<file path="config.mk">
export PLATFORM = ihp-sg13g2
export DESIGN_NAME = decode_queue
export DESIGN_NICKNAME = d
export VERILOG_FILES = /design/src/rtl/fe_pkg.sv /design/src/rtl/dq_ram.sv /design/src/rtl/decode_queue.sv
export SDC_FILE = /design/constraint.sdc
export NUM_CORES = 1
export LEC_CHECK = 0
export ABC_AREA = 1
export BUFFER_PORTS_ARGS = -buffer_cell sg13g2_buf_1
export CAP_MARGIN = 20
export CELL_PAD_IN_SITES_DETAIL_PLACEMENT = 1
export CELL_PAD_IN_SITES_GLOBAL_PLACEMENT = 1
export CORE_ASPECT_RATIO = 0.8
export CORE_UTILIZATION = 48
export DETAILED_ROUTE_END_ITERATION = 8
export GPL_TIMING_DRIVEN = 0
export PLACE_DENSITY_LB_ADDON = 0.3
export SLEW_MARGIN = 5
export SYNTH_ARGS = -nofsm -noshare
export SYNTH_HDL_FRONTEND = slang
export SYNTH_HIERARCHICAL = 1
export SYNTH_SLANG_ARGS = --single-unit
</file>
<file path="constraint.sdc">
create_clock -name CLK -period 1.68 [get_ports CLK]
set_clock_uncertainty 0.2 [all_clocks]
set_input_delay 0.336 -clock CLK [delete_from_list [all_inputs] [get_ports CLK]]
set_output_delay 0.336 -clock CLK [all_outputs]
set_load 0.01 [all_outputs]
</file>
<file path="src/rtl/fe_pkg.sv">
// =============================================================================
// Module      : fe_pkg
// Description : Front-end shared constants and the packed decode-queue entry layout.
// Revision    : 1.0 - initial release
// =============================================================================
`default_nettype none

package fe_pkg;

    localparam int DQ_W     = 266;
    localparam int DQ_DEPTH = 4;

    // Field widths, listed MSB to LSB of the packed entry
    localparam int DQ_CS_W          = 62;
    localparam int DQ_IMM_W         = 32;
    localparam int DQ_DISP_W        = 32;
    localparam int DQ_IMMSIZE_W     = 2;
    localparam int DQ_DISPSIZE_W    = 2;
    localparam int DQ_SIB_W         = 1;
    localparam int DQ_SCALE_W       = 2;
    localparam int DQ_BASEREN_W     = 1;
    localparam int DQ_IDXREN_W      = 1;
    localparam int DQ_NEIP_W        = 32;
    localparam int DQ_EIP_W         = 32;
    localparam int DQ_BP_TGT_W      = 32;
    localparam int DQ_IMM8_W        = 8;
    localparam int DQ_OPSIZE_W      = 2;
    localparam int DQ_SR1_W         = 3;
    localparam int DQ_SR2_W         = 3;
    localparam int DQ_BASE_W        = 3;
    localparam int DQ_IDX_W         = 3;
    localparam int DQ_SEGR1_W       = 3;
    localparam int DQ_SEGR2_W       = 3;
    localparam int DQ_BP_TAKEN_W    = 1;
    localparam int DQ_INDIR_ADDR_W  = 1;
    localparam int DQ_DFLAG_W       = 1;
    localparam int DQ_BR_FETCH_ID_W = 4;

    // Field offsets, built upward from the LSB so the CS field lands at the top
    localparam int DQ_BR_FETCH_ID_LSB = 0;
    localparam int DQ_DFLAG_LSB       = DQ_BR_FETCH_ID_LSB + DQ_BR_FETCH_ID_W;
    localparam int DQ_INDIR_ADDR_LSB  = DQ_DFLAG_LSB       + DQ_DFLAG_W;
    localparam int DQ_BP_TAKEN_LSB    = DQ_INDIR_ADDR_LSB  + DQ_INDIR_ADDR_W;
    localparam int DQ_SEGR2_LSB       = DQ_BP_TAKEN_LSB    + DQ_BP_TAKEN_W;
    localparam int DQ_SEGR1_LSB       = DQ_SEGR2_LSB       + DQ_SEGR2_W;
    localparam int DQ_IDX_LSB         = DQ_SEGR1_LSB       + DQ_SEGR1_W;
    localparam int DQ_BASE_LSB        = DQ_IDX_LSB         + DQ_IDX_W;
    localparam int DQ_SR2_LSB         = DQ_BASE_LSB        + DQ_BASE_W;
    localparam int DQ_SR1_LSB         = DQ_SR2_LSB         + DQ_SR2_W;
    localparam int DQ_OPSIZE_LSB      = DQ_SR1_LSB         + DQ_SR1_W;
    localparam int DQ_IMM8_LSB        = DQ_OPSIZE_LSB      + DQ_OPSIZE_W;
    localparam int DQ_BP_TGT_LSB      = DQ_IMM8_LSB        + DQ_IMM8_W;
    localparam int DQ_EIP_LSB         = DQ_BP_TGT_LSB      + DQ_BP_TGT_W;
    localparam int DQ_NEIP_LSB        = DQ_EIP_LSB         + DQ_EIP_W;
    localparam int DQ_IDXREN_LSB      = DQ_NEIP_LSB        + DQ_NEIP_W;
    localparam int DQ_BASEREN_LSB     = DQ_IDXREN_LSB      + DQ_IDXREN_W;
    localparam int DQ_SCALE_LSB       = DQ_BASEREN_LSB     + DQ_BASEREN_W;
    localparam int DQ_SIB_LSB         = DQ_SCALE_LSB       + DQ_SCALE_W;
    localparam int DQ_DISPSIZE_LSB    = DQ_SIB_LSB         + DQ_SIB_W;
    localparam int DQ_IMMSIZE_LSB     = DQ_DISPSIZE_LSB    + DQ_DISPSIZE_W;
    localparam int DQ_DISP_LSB        = DQ_IMMSIZE_LSB     + DQ_IMMSIZE_W;
    localparam int DQ_IMM_LSB         = DQ_DISP_LSB        + DQ_DISP_W;
    localparam int DQ_CS_LSB          = DQ_IMM_LSB         + DQ_IMM_W;

    function automatic logic [DQ_CS_W-1:0] dq_get_cs(input logic [DQ_W-1:0] entry);
        return entry[DQ_CS_LSB +: DQ_CS_W];
    endfunction

endpackage

`default_nettype wire

</file>
<file path="src/rtl/dq_ram.sv">
// =============================================================================
// Module      : dq_ram
// Description : DEPTH x W storage, one write port, asynchronous read, no reset.
// Revision    : 1.0 - initial release
// =============================================================================
`default_nettype none

module dq_ram #(
    parameter int DEPTH = 4,
    parameter int W     = 266
) (
    input  logic                     clk,
    input  logic                     i_we,
    input  logic [$clog2(DEPTH)-1:0] i_waddr,
    input  logic [W-1:0]             i_wdata,
    input  logic [$clog2(DEPTH)-1:0] i_raddr,
    output logic [W-1:0]             o_rdata
);

    logic [W-1:0] r_mem [DEPTH];

    always_ff @(posedge clk) begin
        if (i_we) begin
            r_mem[i_waddr] <= i_wdata;
        end
    end

    assign o_rdata = r_mem[i_raddr];

endmodule

`default_nettype wire

</file>
<file path="src/rtl/decode_queue.sv">
// =============================================================================
// Module      : decode_queue
// Description : Decoded-instruction FIFO between decode2 and register read.
//               Optional same-cycle bypass when empty: define DECODE_QUEUE_BYPASS_EN.
// Revision    : 1.0 - initial release
// =============================================================================
`default_nettype none

module decode_queue
    import fe_pkg::*;
#(
    parameter int DEPTH = DQ_DEPTH,
    parameter int W     = DQ_W
) (
    input  logic                     CLK,
    input  logic                     reset,
    input  logic                     in_v,
    input  logic [W-1:0]             in_data,
    output logic                     dq_stall,
    input  logic                     rr_stall,
    output logic                     out_v,
    output logic [W-1:0]             out_data,
    input  logic                     flush,
    output logic [$clog2(DEPTH):0]   dq_count
);

    localparam int              c_AW      = $clog2(DEPTH);
    localparam logic [c_AW:0]   c_FULL    = (c_AW+1)'(DEPTH);
    localparam logic [c_AW:0]   c_CNT_ONE = (c_AW+1)'(1);
    localparam logic [c_AW-1:0] c_PTR_ONE = c_AW'(1);

    logic [c_AW-1:0] r_wr_ptr;
    logic [c_AW-1:0] r_rd_ptr;
    logic [c_AW:0]   r_count;
    logic [W-1:0]    w_rdata;
    logic            w_empty;
    logic            w_push;
    logic            w_pop;

    assign w_empty  = (r_count == '0);
    assign dq_stall = (r_count == c_FULL);
    assign dq_count = r_count;

`ifdef DECODE_QUEUE_BYPASS_EN
    logic w_bypass;

    // An empty queue forwards in_data straight out; it is only stored if RR holds.
    assign w_bypass = w_empty && in_v && !flush;
    assign out_v    = (!w_empty && !flush) || w_bypass;
    assign out_data = w_bypass ? in_data : w_rdata;
    assign w_pop    = !w_empty && !flush && !rr_stall;
    assign w_push   = in_v && !dq_stall && !flush && !(w_bypass && !rr_stall);
`else
    assign out_v    = !w_empty && !flush;
    assign out_data = w_rdata;
    assign w_pop    = out_v && !rr_stall;
    assign w_push   = in_v && !dq_stall && !flush;
`endif

    always_ff @(posedge CLK or negedge reset) begin
        if (!reset) begin
            r_wr_ptr <= '0;
            r_rd_ptr <= '0;
            r_count  <= '0;
        end else if (flush) begin
            r_wr_ptr <= '0;
            r_rd_ptr <= '0;
            r_count  <= '0;
        end else begin
            if (w_push) begin
                r_wr_ptr <= r_wr_ptr + c_PTR_ONE;
            end
            if (w_pop) begin
                r_rd_ptr <= r_rd_ptr + c_PTR_ONE;
            end
            if (w_push && !w_pop) begin
                r_count <= r_count + c_CNT_ONE;
            end else if (w_pop && !w_push) begin
                r_count <= r_count - c_CNT_ONE;
            end
        end
    end

    dq_ram #(
        .DEPTH (DEPTH),
        .W     (W)
    ) u_dq_ram (
        .clk     (CLK),
        .i_we    (w_push),
        .i_waddr (r_wr_ptr),
        .i_wdata (in_data),
        .i_raddr (r_rd_ptr),
        .o_rdata (w_rdata)
    );

endmodule

`default_nettype wire

</file>
; ---- Word-level counts from Yosys, hierarchy flattened
; Memories as Yosys holds them, arrays and structs flattened.
; Index checks and enable logic that the tools add are counted.
[classes]
n_reduce_logical = 16
muxes = 9
div_mod_pow = 0
add_sub_neg = 4
shift = 0
n_eq_ne = 1
bitwise = 0
mul = 0
n_lt_le_gt_ge = 0
[ops]
columns = op, n
row1 = $mux W3, 3
row2 = $mux W2, 4
row3 = $logic_and A1 B1 Y1, 6
row4 = $logic_not A1 Y1, 6
row5 = $add A2 B1 Y2 const B, 2
row6 = $reduce_bool A2 Y1, 2
row7 = $add A3 B1 Y3 const B, 1
row8 = $eq A3 B3 Y1 const B, 1
row9 = $logic_not A3 Y1, 1
row10 = $reduce_bool A3 Y1, 1
row11 = $sub A3 B1 Y3 const B, 1
row12 = $mux W1, 2
[totals]
n_memories = 1
regBits = 7
inputBits = 271
ram_bits = 1064
latch_bits = 0
mem_bits_ro = 0
output_inout_bits = 271
word_cells = 34
[mem_list]
columns = memory, words, width, read_ports, rd_clocked_by_memory_dff, write_ports, line
row1 = u_dq_ram.r_mem, 4, 266, 1, 0, 1, dq_ram.sv:20  ; logic [W-1:0] r_mem [DEPTH];

; ---- Longest topological paths before layout
; Gate-level depths: netlist of run 1.
[depth]
word_depth = 9
depth_mapped = 13
mapped_depth_nobuf = 10

; ---- Cells and area by module
; Netlist of run 1, hierarchy kept.
[by_module_without_submodules]
columns = mod, seq_area_each_um2, area_per_inst_um2, cells_each, instances
row1 = dq_ram, 52124.1, 110090.5, 7162, 1
row2 = decode_queue, 342.9, 747.5, 56, 1

; ---- Worst setup path after synthesis of run 1
; No wires, ideal clock.
[synth_timing]
path_kind = register to register
startpoint = register r_count[0], in the netlist dq_count[0]
endpoint = memory u_dq_ram.r_mem[2][225]
stages_incl_launch_ff = 14
setup_ns = 0.117
path_buffers = 5
period_less_slack_ns = 1.437
slack_ns = 0.243
required_ns = 1.363
arrival_ns = 1.120
path_cell_list = dfrbpq_1 nor2_2 nand2_2 nand2_1 nor2b_2 buf_8 inv_2 nor2_2 buf_8 buf_16 buf_16 buf_16 nand3_1 nand2_1
[synth_via]
elab_chain_cells = 6
[synth_rtl]
columns = element, line
row1 = start: declaration, decode_queue.sv:34  ; logic [c_AW:0] r_count;
row2 = start signal: assignment, decode_queue.sv:77  ; r_count <= r_count + c_CNT_ONE;
row3 = start signal: assignment, decode_queue.sv:79  ; r_count <= r_count - c_CNT_ONE;
row4 = $eq A3 B3 Y1, decode_queue.sv:41  ; assign dq_stall = (r_count == c_FULL);
row5 = $logic_not A1 Y1, decode_queue.sv:57  ; assign w_push = in_v && !dq_stall && !flush;
row6 = $logic_and A1 B1 Y1 (2 in a row), decode_queue.sv:57
row7 = net w_push, decode_queue.sv:37  ; logic w_push;
row8 = $mux W1, dq_ram.sv:23  ; if (i_we) begin
row9 = $mux W1 (not written as such), dq_ram.sv:24  ; r_mem[i_waddr] <= i_wdata;
row10 = end: declaration, dq_ram.sv:20
; The timed path passes the listed nets, and every way through them passes these cells.

; ---- Worst setup path in the final report of run 1
[layout_timing]
startpoint = register r_rd_ptr[0]
endpoint = output out_data[203]
[layout_via]
elab_chain_cells = 1
[layout_rtl]
columns = element, line
row1 = start: declaration, decode_queue.sv:33  ; logic [c_AW-1:0] r_rd_ptr;
row2 = start signal: assignment, decode_queue.sv:74  ; r_rd_ptr <= r_rd_ptr + c_PTR_ONE;
row3 = $mem_v2 Z4 W266, -
row4 = end: declaration, decode_queue.sv:22  ; output logic [W-1:0] out_data,
; Every way passes these cells.

==> impl_metrics.env, run 1 <==
export IMPL_critical_path_class="register to output pin"
export IMPL_max_stage_delay_ns=0.23
export IMPL_r2r_setup_slack_ns=-0.33
export IMPL_total_power_uw=133000
export IMPL_final_cell_mix="nand2_1, nand2_2, dfrbpq_1"
export IMPL_grt_max_degree=17
export IMPL_dr_wl_metal3_mm=169
export IMPL_ios=542
export IMPL_synth_avg_cell_area_um2=15.4
export IMPL_ctsRootBufferMaster="buf_16"
export IMPL_setup_ws_ns=-0.569
export IMPL_setup_viol=1296
export IMPL_grt_overflow_total=0
export IMPL_fin_crit_sh_pct=134
export IMPL_hold_ws_ns=0.0898
export IMPL_max_freq_ghz=0.445
export IMPL_ys_ff_latch=1071
export IMPL_grt_pass1_vias=59100
export IMPL_route_metal4_wl_mm=54.9
export IMPL_cts_tree="built"
export IMPL_well_tap_count=0
export IMPL_ys_warn_count=4
export IMPL_finalMaxSlewViolations=0
export IMPL_startpoint_type="register"
export IMPL_fin_crit_ns=2.25
export IMPL_p_int_uw=90900
export IMPL_die_area_mm2=0.266
export IMPL_clk_pin_slew_ns=0.03
export IMPL_worst_ep_arrival_time_ns=1.71
export IMPL_clock_power_share_pct=19.6
export IMPL_cellPowerDensity_mw_per_mm2=821
export IMPL_pwr_share_seq_pct=41.1
export IMPL_critPathRequiredTime_ns=1.14
export IMPL_cts_buffers=183
export IMPL_rsz0062_at_grt="yes"
export IMPL_drv_fanout=1
export IMPL_p_switching_uw=42200
export IMPL_cp_slowest_cell="dfrbpq_2"
export IMPL_viasPerCell=6.62
export IMPL_violations="max-fanout violations, negative setup slack"
export IMPL_leakage_uw=4.74
export IMPL_gr_usage_all_layers_pct=16.5
export IMPL_worstHoldStart="u_dq_ram/r_mem[1][81]"
export IMPL_final_nets=10300
export IMPL_gp_congestion=0.507
export IMPL_cap_viol_max_count=0
export IMPL_fp_row_count=113
export IMPL_r2r_cells=16
export IMPL_reg2reg_from="dq_count[1]"
export IMPL_h_tree_depth=5
export IMPL_combinationalPowerShare_pct=39.3
export IMPL_hold_class="register to register"
export IMPL_final_hold_violation_count=0
export IMPL_netlist_instances=7218
export IMPL_die_h_um=465
export IMPL_ir_drop_mv=33.8
export IMPL_port_buffers=541
export IMPL_drive_above_1_share_pct=38.5
export IMPL_switching_share_pct=31.7
export IMPL_seq_area_frac_synth_pct=47.3
export IMPL_die_w_um=572
export IMPL_wl_mm=452
export IMPL_syn_cell_area_mm2=0.111
export IMPL_drtAntennaViolNets=0
export IMPL_final_area_mm2=0.162
export IMPL_via_count=66300
export IMPL_status="complete, but fails checks"
export IMPL_clk_path_buf_depth=4
export IMPL_drt_iter0_drc=6771
export IMPL_drt_pass1_iter_count=5
export IMPL_hold_path_end="u_dq_ram/r_mem[1][81]"
export IMPL_cts_sinks=1071
export IMPL_yosysUniqueCellTypes=24
export IMPL_crit_path_max_fanout=8
export IMPL_areaGrowthSynthToFinish_pct=46.3
export IMPL_metal2_length_mm=228
export IMPL_insertion_delay_ns=0.45
export IMPL_routedWlPerCell_um=45.2
export IMPL_grt_pass1_wl_mm=505
export IMPL_hpwl_mm=230
export IMPL_antenna_found_initial=7
export IMPL_r2r_end="u_dq_ram/r_mem[2][250]"
export IMPL_final_common_cell="nand2_1"
export IMPL_drc=0
export IMPL_slew_headroom_pct=82.5
export IMPL_placeableCoreArea_mm2=0.229
export IMPL_hold_depth=2
export IMPL_initial_core_util_pct=48.4
export IMPL_crit_chain="buf_1 -> buf_8 -> buf_4 -> buf_2 -> nand2_1 -> nand2_1 -> nor2b_1 -> nor2_2 -> buf_2"
export IMPL_placed_cell_area_mm2=0.126
export IMPL_cp_end_kind="output pin"
export IMPL_worst_pin_slew_ns=0.439
final cells by class:
cell class	count	area (um^2)
Fill cell	13700	67100
Sequential cell	1071	52500
Multi-Input combinational cell	5632	51300
Timing Repair Buffer	1572	28100
Buffer	456	13800
Clock buffer	189	8570
Tie cell	1064	7720
Inverter	16	142
Antenna cell	3	16.3
Clock inverter	1	5.44
worst max-delay path: cells and delay by family (launching register included):
| family | cells | cell delay [ns] |
|---|---|---|
| DFF | 1 | 0.23 |
| and+or+nand+nor | 4 | 0.35 |
| buffers and inverters | 5 | 0.69 |
cells in the mapped netlist:
master / instances / area share (%)
tiehi: 1 / 0.0065
xor2_1: 1 / 0.013
dfrbpq_1: 1071 / 47
nand3_1: 539 / 4.4
buf_4: 64 / 0.84
a21oi_1: 5 / 0.041
nor2_2: 34 / 0.33
nand2_1: 3257 / 21
nor2b_2: 31 / 0.36
inv_4: 2 / 0.020
buf_16: 95 / 3.9
nor2b_1: 503 / 4.1
buf_1: 2 / 0.013
nor2_1: 241 / 1.6
inv_1: 9 / 0.044
nor3_1: 1 / 0.0082
inv_2: 4 / 0.026
o21ai_1: 4 / 0.033
buf_2: 119 / 0.97
and2_1: 1 / 0.0082
a21oi_2: 1 / 0.013
inv_8: 1 / 0.016
nand2_2: 1014 / 10
buf_8: 218 / 4.6
repair_timing:
action,4_1_cts,5_1_grt
endpoints found under the setup margin,1291,1332
hold endpoints to repair,1075,0
hold buffers,270,0
setup buffers,162,175
pin swaps,156,271
gates resized for setup,1881,1360
power by group through the flow:
stage | sequential (uW) | combinational (uW) | clock (uW)
after global routing | 55100 | 54800 | 26800
final | 54700 | 52300 | 26100
after floorplan | 51900 | 21700 | 0
after CTS | 53000 | 42300 | 24900
after global placement | 52600 | 30900 | 0
after detailed placement | 53000 | 33100 | 0
logic make-up after synthesis:
logic type	Yosys count	share of synthesized area [%]
simple gates	5621	42.1
flops	1071	47.3
buf+inv	514	10.5
compound gates	10	0.0868
xor+xnor	1	0.0131
other cells	1	0.00655
state kept, by name (all words and copies together), names as in the netlist:
register and cells:
dq_count 3, r_wr_ptr 2, r_rd_ptr 2, u_dq_ram/r_mem 1064
worst max path at each step:
stage	start	end	slack, ns
finish	r_rd_ptr[0]	out_data[203]	-0.57
global route	r_rd_ptr[0]	out_data[64]	-0.74
CTS	r_rd_ptr[0]	out_data[203]	-0.57
detailed placement	flush	u_dq_ram/r_mem[2][200]	-1.28
global placement	flush	u_dq_ram/r_mem[2][196]	-0.25
floorplan	dq_count[0]	u_dq_ram/r_mem[2][225]	0.24
metrics by stage:
stage	utilization, %	std cells	setup TNS [ns]	worst slack, ns
2_1_floorplan	-	8281	0	0.243
3_3_place_gp	53.4	8822	-142.62	-0.250
3_5_place_dp	54.8	9255	-536.23	-1.28
4_1_cts	66.1	9864	-371.24	-0.565
5_1_grt	70.7	10000	-347.51	-0.737
6_report	70.7	10000	-271.72	-0.569
per-layer routing:
metal	up-vias	global-route usage (%)	share of wire, %
Metal3	5101	24.3	37
Metal2	33600	42.2	50
Metal5	-	0.0215	0.13
Metal4	78	1.25	12
Metal1	27500	-	-
(Power assumes the default switching activity.)
==> run 2: changes to the inputs <==
Clock period 1.68 ns to 2.5 ns, I/O delays scaled along.
==> impl_metrics.env, run 2 (same netlist as run 1, synthesis figures left out) <==
export IMPL_r2r_cells=12
export IMPL_ios=542
export IMPL_final_hold_violation_count=0
export IMPL_fp_row_count=113
export IMPL_setup_viol=0
export IMPL_via_count=52300
export IMPL_die_h_um=465
export IMPL_antenna_found_initial=6
export IMPL_critPathRequiredTime_ns=1.80
export IMPL_drt_pass1_iter_count=5
export IMPL_r2r_setup_slack_ns=0.17
export IMPL_max_freq_ghz=0.427
export IMPL_ir_drop_mv=41.4
export IMPL_hold_depth=2
export IMPL_die_w_um=572
export IMPL_routedWlPerCell_um=31.0
export IMPL_drt_iter0_drc=2750
export IMPL_ctsRootBufferMaster="buf_16"
export IMPL_gp_congestion=0.507
export IMPL_final_cells=9668
export IMPL_final_cell_mix="nand2_1, dfrbpq_1, tiehi"
export IMPL_cts_tree="built"
export IMPL_die_area_mm2=0.266
export IMPL_cts_buffers=183
export IMPL_finalMaxSlewViolations=0
export IMPL_final_nets=9934
export IMPL_areaGrowthSynthToFinish_pct=25.9
export IMPL_dpl_cell_count=9255
export IMPL_startpoint_type="register"
export IMPL_largest_register_ffs=1064
export IMPL_rsz0062_at_grt="yes"
export IMPL_leakage_uw=5.63
export IMPL_fin_crit_ns=2.34
export IMPL_drive_above_1_share_pct=22.3
export IMPL_fillers=15500
export IMPL_metal2_length_mm=160
export IMPL_cap_viol_max_count=0
export IMPL_worst_pin_slew_ns=0.404
export IMPL_violations="max-fanout violations"
export IMPL_regMostFlops="u_dq_ram/r_mem"
export IMPL_critical_path_class="register to output pin"
export IMPL_cellPowerDensity_mw_per_mm2=546
export IMPL_drv_fanout=1
export IMPL_h_tree_depth=5
export IMPL_crit_path_max_fanout=8
export IMPL_gr_usage_all_layers_pct=14.1
export IMPL_insertion_delay_ns=0.43
export IMPL_dr_wl_metal3_mm=131
export IMPL_slew_headroom_pct=83.9
export IMPL_grt_max_degree=17
export IMPL_viasPerCell=5.41
export IMPL_hold_class="register to register"
export IMPL_status="complete, but fails checks"
export IMPL_hold_ws_ns=0.0847
export IMPL_placeableCoreArea_mm2=0.229
export IMPL_initial_core_util_pct=48.4
export IMPL_cp_end_kind="output pin"
export IMPL_cts_sinks=1071
export IMPL_hpwl_mm=230
export IMPL_drtAntennaViolNets=0
export IMPL_wl_mm=300
export IMPL_num_antenna_cells=0
export IMPL_register_area_mm2=0.0525
export IMPL_port_buffers=541
export IMPL_multi_input_area_mm2=0.0473
export IMPL_grt_overflow_total=0
export IMPL_grt_pass1_vias=54900
export IMPL_route_metal4_wl_mm=8.93
export IMPL_clk_pin_slew_ns=0.03
export IMPL_drc=0
export IMPL_well_tap_count=0
export IMPL_fin_crit_sh_pct=93.7
export IMPL_worst_ep_arrival_time_ns=1.64
export IMPL_final_common_cell="nand2_1"
export IMPL_clk_path_buf_depth=4
export IMPL_grt_pass1_wl_mm=436
-- run 2: cell types whose count changed in the layout (fill, tap and decap cells not counted), sizes merged --
cell / delta
buf: -270
dlygate4sd3: -62
antennanp: -3
dlygate4sd2: -1
-- run 2: final timing paths --
path,from,end
max,r_rd_ptr[0],out_data[162]
max reg2reg,r_wr_ptr[1],u_dq_ram/r_mem[1][264]
max in group asynchronous,reset,r_rd_ptr[0]
min reg2reg,u_dq_ram/r_mem[0][237],u_dq_ram/r_mem[0][237]
min in group asynchronous,reset,dq_count[0]
min,u_dq_ram/r_mem[0][237],u_dq_ram/r_mem[0][237]
-- run 2: final cells by class --
type / instances / area share (%)
flip-flops and latches: 1071 / 37.6
multi-input cells: 5632 / 33.9
repair buffers: 1198 / 8.45
plain buffers: 497 / 8.33
clock buffers: 189 / 6.14
tie cells: 1064 / 5.53
inverters: 16 / 0.0845
clock inverters: 1 / 0.00390
-- run 2: layer usage --
layer | GRT usage [%] | vias to the layer above | part of all wire (%)
Metal1 | - | 26800 | -
Metal2 | 34.4 | 24500 | 53
Metal3 | 22.8 | 998 | 44
Metal4 | 0.372 | 4 | 3.0
Metal5 | 0 | - | 0.0093
-- run 2: report_power, final --
group / switching [uW] / internal (uW)
Clock: 5670 / 11000
Sequential: 2760 / 32800
Combinational: 12900 / 11100
Total: 21400 / 54900
-- run 2: worst max-delay path, cell delays in order, from the launching register on --
cell,delay (ns)
dfrbpq_2,0.26
inv_2,0.05
buf_8,0.09
buf_16,0.09
buf_16,0.09
buf_8,0.08
buf_2,0.12
nand2_1,0.07
nor2b_1,0.16
nor2_2,0.09
buf_1,0.10
-- run 2: through the flow --
stage               util [%]  instance area, um^2  total power, uW  setup TNS, ns  setup slack, ns
finish                  60.9               140000            76300              0            0.158
CTS                     60.2               138000            75100              0          0.00104
global placement        53.4               122000            56100              0            0.406
global route            60.9               140000            79700         -0.785          -0.0792
detailed placement      54.8               126000            57800         -59.35           -0.628
floorplan                  -               119000            49500              0            0.903
-- run 2: timing repair --
item / 4_1_cts / 5_1_grt
pin swaps: 5 / 16
hold endpoints to repair: 490 / 18
setup endpoints to repair: 304 / 262
hold buffers: 196 / 11
setup buffers: 2 / 15
gates resized for setup: 151 / 345
==> run 3: changes to the inputs <==
Settings changed: CORE_UTILIZATION 48 to 43, MAX_ROUTING_LAYER set to Metal4.
Clock period 2.5 ns to 1.9 ns, I/O delays scaled along.
==> impl_metrics.env, run 3 (same netlist as run 1, synthesis figures left out) <==
export IMPL_status="complete, but fails checks"
export IMPL_violations="max-fanout violations, negative setup slack"
export IMPL_grt_max_degree=17
export IMPL_fp_row_count=119
export IMPL_gr_usage_all_layers_pct=18.6
export IMPL_r2r_setup_slack_ns=-0.01
export IMPL_final_area_mm2=0.150
export IMPL_grt_pass1_vias=56500
export IMPL_die_h_um=489
export IMPL_cts_sinks=1071
export IMPL_drt_iter0_drc=2656
export IMPL_regMostFlops="u_dq_ram/r_mem"
export IMPL_ctsRootBufferMaster="buf_16"
export IMPL_initial_core_util_pct=43.4
export IMPL_via_count=52800
export IMPL_cellPowerDensity_mw_per_mm2=724
export IMPL_setup_viol=1084
export IMPL_startpoint_type="register"
export IMPL_cp_slowest_cell="dfrbpq_2"
export IMPL_clk_path_buf_depth=4
export IMPL_cap_viol_max_count=0
export IMPL_areaGrowthSynthToFinish_pct=35.8
export IMPL_h_tree_depth=5
export IMPL_leakage_uw=6.88
export IMPL_port_buffers=541
export IMPL_rsz0062_at_grt="yes"
export IMPL_ios=542
export IMPL_critPathRequiredTime_ns=1.32
export IMPL_cts_buffers=183
export IMPL_reg2reg_from="dq_count[0]"
export IMPL_gp_congestion=0.635
export IMPL_route_metal4_wl_mm=6.74
export IMPL_ir_drop_mv=28.2
export IMPL_hpwl_mm=236
export IMPL_hold_path_end="u_dq_ram/r_mem[0][3]"
export IMPL_r2r_end="u_dq_ram/r_mem[2][30]"
export IMPL_slew_headroom_pct=87.3
export IMPL_drive_above_1_share_pct=30.0
export IMPL_insertion_delay_ns=0.43
export IMPL_cts_tree="built"
export IMPL_largest_register_ffs=1064
export IMPL_drv_fanout=1
export IMPL_worstHoldStart="u_dq_ram/r_mem[0][3]"
export IMPL_clk_pin_slew_ns=0.03
export IMPL_max_freq_ghz=0.455
export IMPL_die_area_mm2=0.295
export IMPL_viasPerCell=5.36
export IMPL_well_tap_count=0
export IMPL_cp_end_kind="output pin"
export IMPL_metal2_length_mm=172
export IMPL_fin_crit_sh_pct=116
export IMPL_dr_wl_metal3_mm=139
export IMPL_fin_crit_ns=2.20
export IMPL_placed_cell_area_mm2=0.126
export IMPL_setup_ws_ns=-0.298
export IMPL_wl_mm=318
export IMPL_die_w_um=603
export IMPL_fillers=16700
export IMPL_antenna_found_initial=5
export IMPL_final_common_cell="nand2_1"
export IMPL_drc=0
export IMPL_worst_pin_slew_ns=0.319
export IMPL_crit_chain="buf_16 -> buf_1 -> buf_8 -> buf_4 -> buf_2 -> nand2_1 -> nand2_1 -> nor2b_1 -> nor2_2 -> buf_2"
export IMPL_finalMaxSlewViolations=0
export IMPL_final_hold_violation_count=0
export IMPL_cpLargestDelayFamily="buffers and inverters"
export IMPL_grt_overflow_total=0
export IMPL_hold_depth=2
export IMPL_path_buf_inv=6
export IMPL_critical_path_class="register to output pin"
export IMPL_drt_pass1_iter_count=5
export IMPL_drtAntennaViolNets=0
export IMPL_r2r_cells=14
export IMPL_routedWlPerCell_um=32.2
export IMPL_hold_class="register to register"
export IMPL_final_cell_mix="nand2_1, nand2_2, dfrbpq_1"
export IMPL_placeableCoreArea_mm2=0.255
export IMPL_top_layer="Metal4"
export IMPL_final_nets=10100
export IMPL_crit_path_max_fanout=8
export IMPL_grt_pass1_wl_mm=460
export IMPL_max_stage_delay_ns=0.21
export IMPL_worst_ep_arrival_time_ns=1.62
export IMPL_dp_slack_ns=-1.20
-- run 3: metrics by stage --
step                util, %  setup TNS (ns)  power, uW  instances  hold WS (ns)
detailed placement     49.2         -352.83      76300       9255        0.0775
CTS                    58.1         -124.93     107000       9851        0.0494
global placement       48.0          -11.91      74100       8822        0.0747
finish                 59.0         -107.32     109000       9865        0.0828
global route           59.0         -191.45     114000       9865        0.0950
floorplan                 -               0      65100       8281        0.0647
-- run 3: worst max-delay path by stage --
stage / startpoint / end / slack (ns) / cells past startpoint
finish: r_rd_ptr[0] / out_data[202] / -0.30 / 10
global route: r_rd_ptr[0] / out_data[199] / -0.49 / 13
CTS: r_rd_ptr[0] / out_data[204] / -0.49 / 11
detailed placement: flush / u_dq_ram/r_mem[2][197] / -1.20 / 14
global placement: flush / u_dq_ram/r_mem[2][141] / -0.17 / 12
floorplan: in_v / u_dq_ram/r_mem[2][225] / 0.42 / 11
-- run 3: layer usage --
layer / up-vias / GRT usage [%]
Metal5: - / -
Metal3: 800 / 21.8
Metal1: 27300 / -
Metal2: 24800 / 33.1
Metal4: 0 / 0.228
-- run 3: final cells by class --
cell class              instances  area, um^2  area share (%)
flip-flops and latches       1071       52500            34.9
multi-input cells            5632       49000            32.5
repair buffers               1408       19700            13.1
plain buffers                 483       12900            8.60
clock buffers                 189        8570            5.70
tie cells                    1064        7720            5.13
inverters                      16         152           0.101
clock inverters                 1        5.44         0.00362
diodes                          1        5.44         0.00362
-- run 3: timing repair --
item	4_1_cts	5_1_grt
hold endpoints to repair	1067	0
endpoints found under the setup margin	1198	1115
resized for setup	1411	351
pin swaps	150	57
hold buffers	273	0
setup buffers	142	23
-- run 3: power breakdown --
part	total, uW	internal (uW)	switching [uW]
Sequential	46900	43100	3770
Clock	22000	14500	7560
Combinational	40000	21100	18900
Total	109000	78700	30300
-- run 3: worst min-delay path: cells and delay by family (launching register included) --
family        cells  cell delay (ns)
flops             1             0.18
simple gates      2             0.07
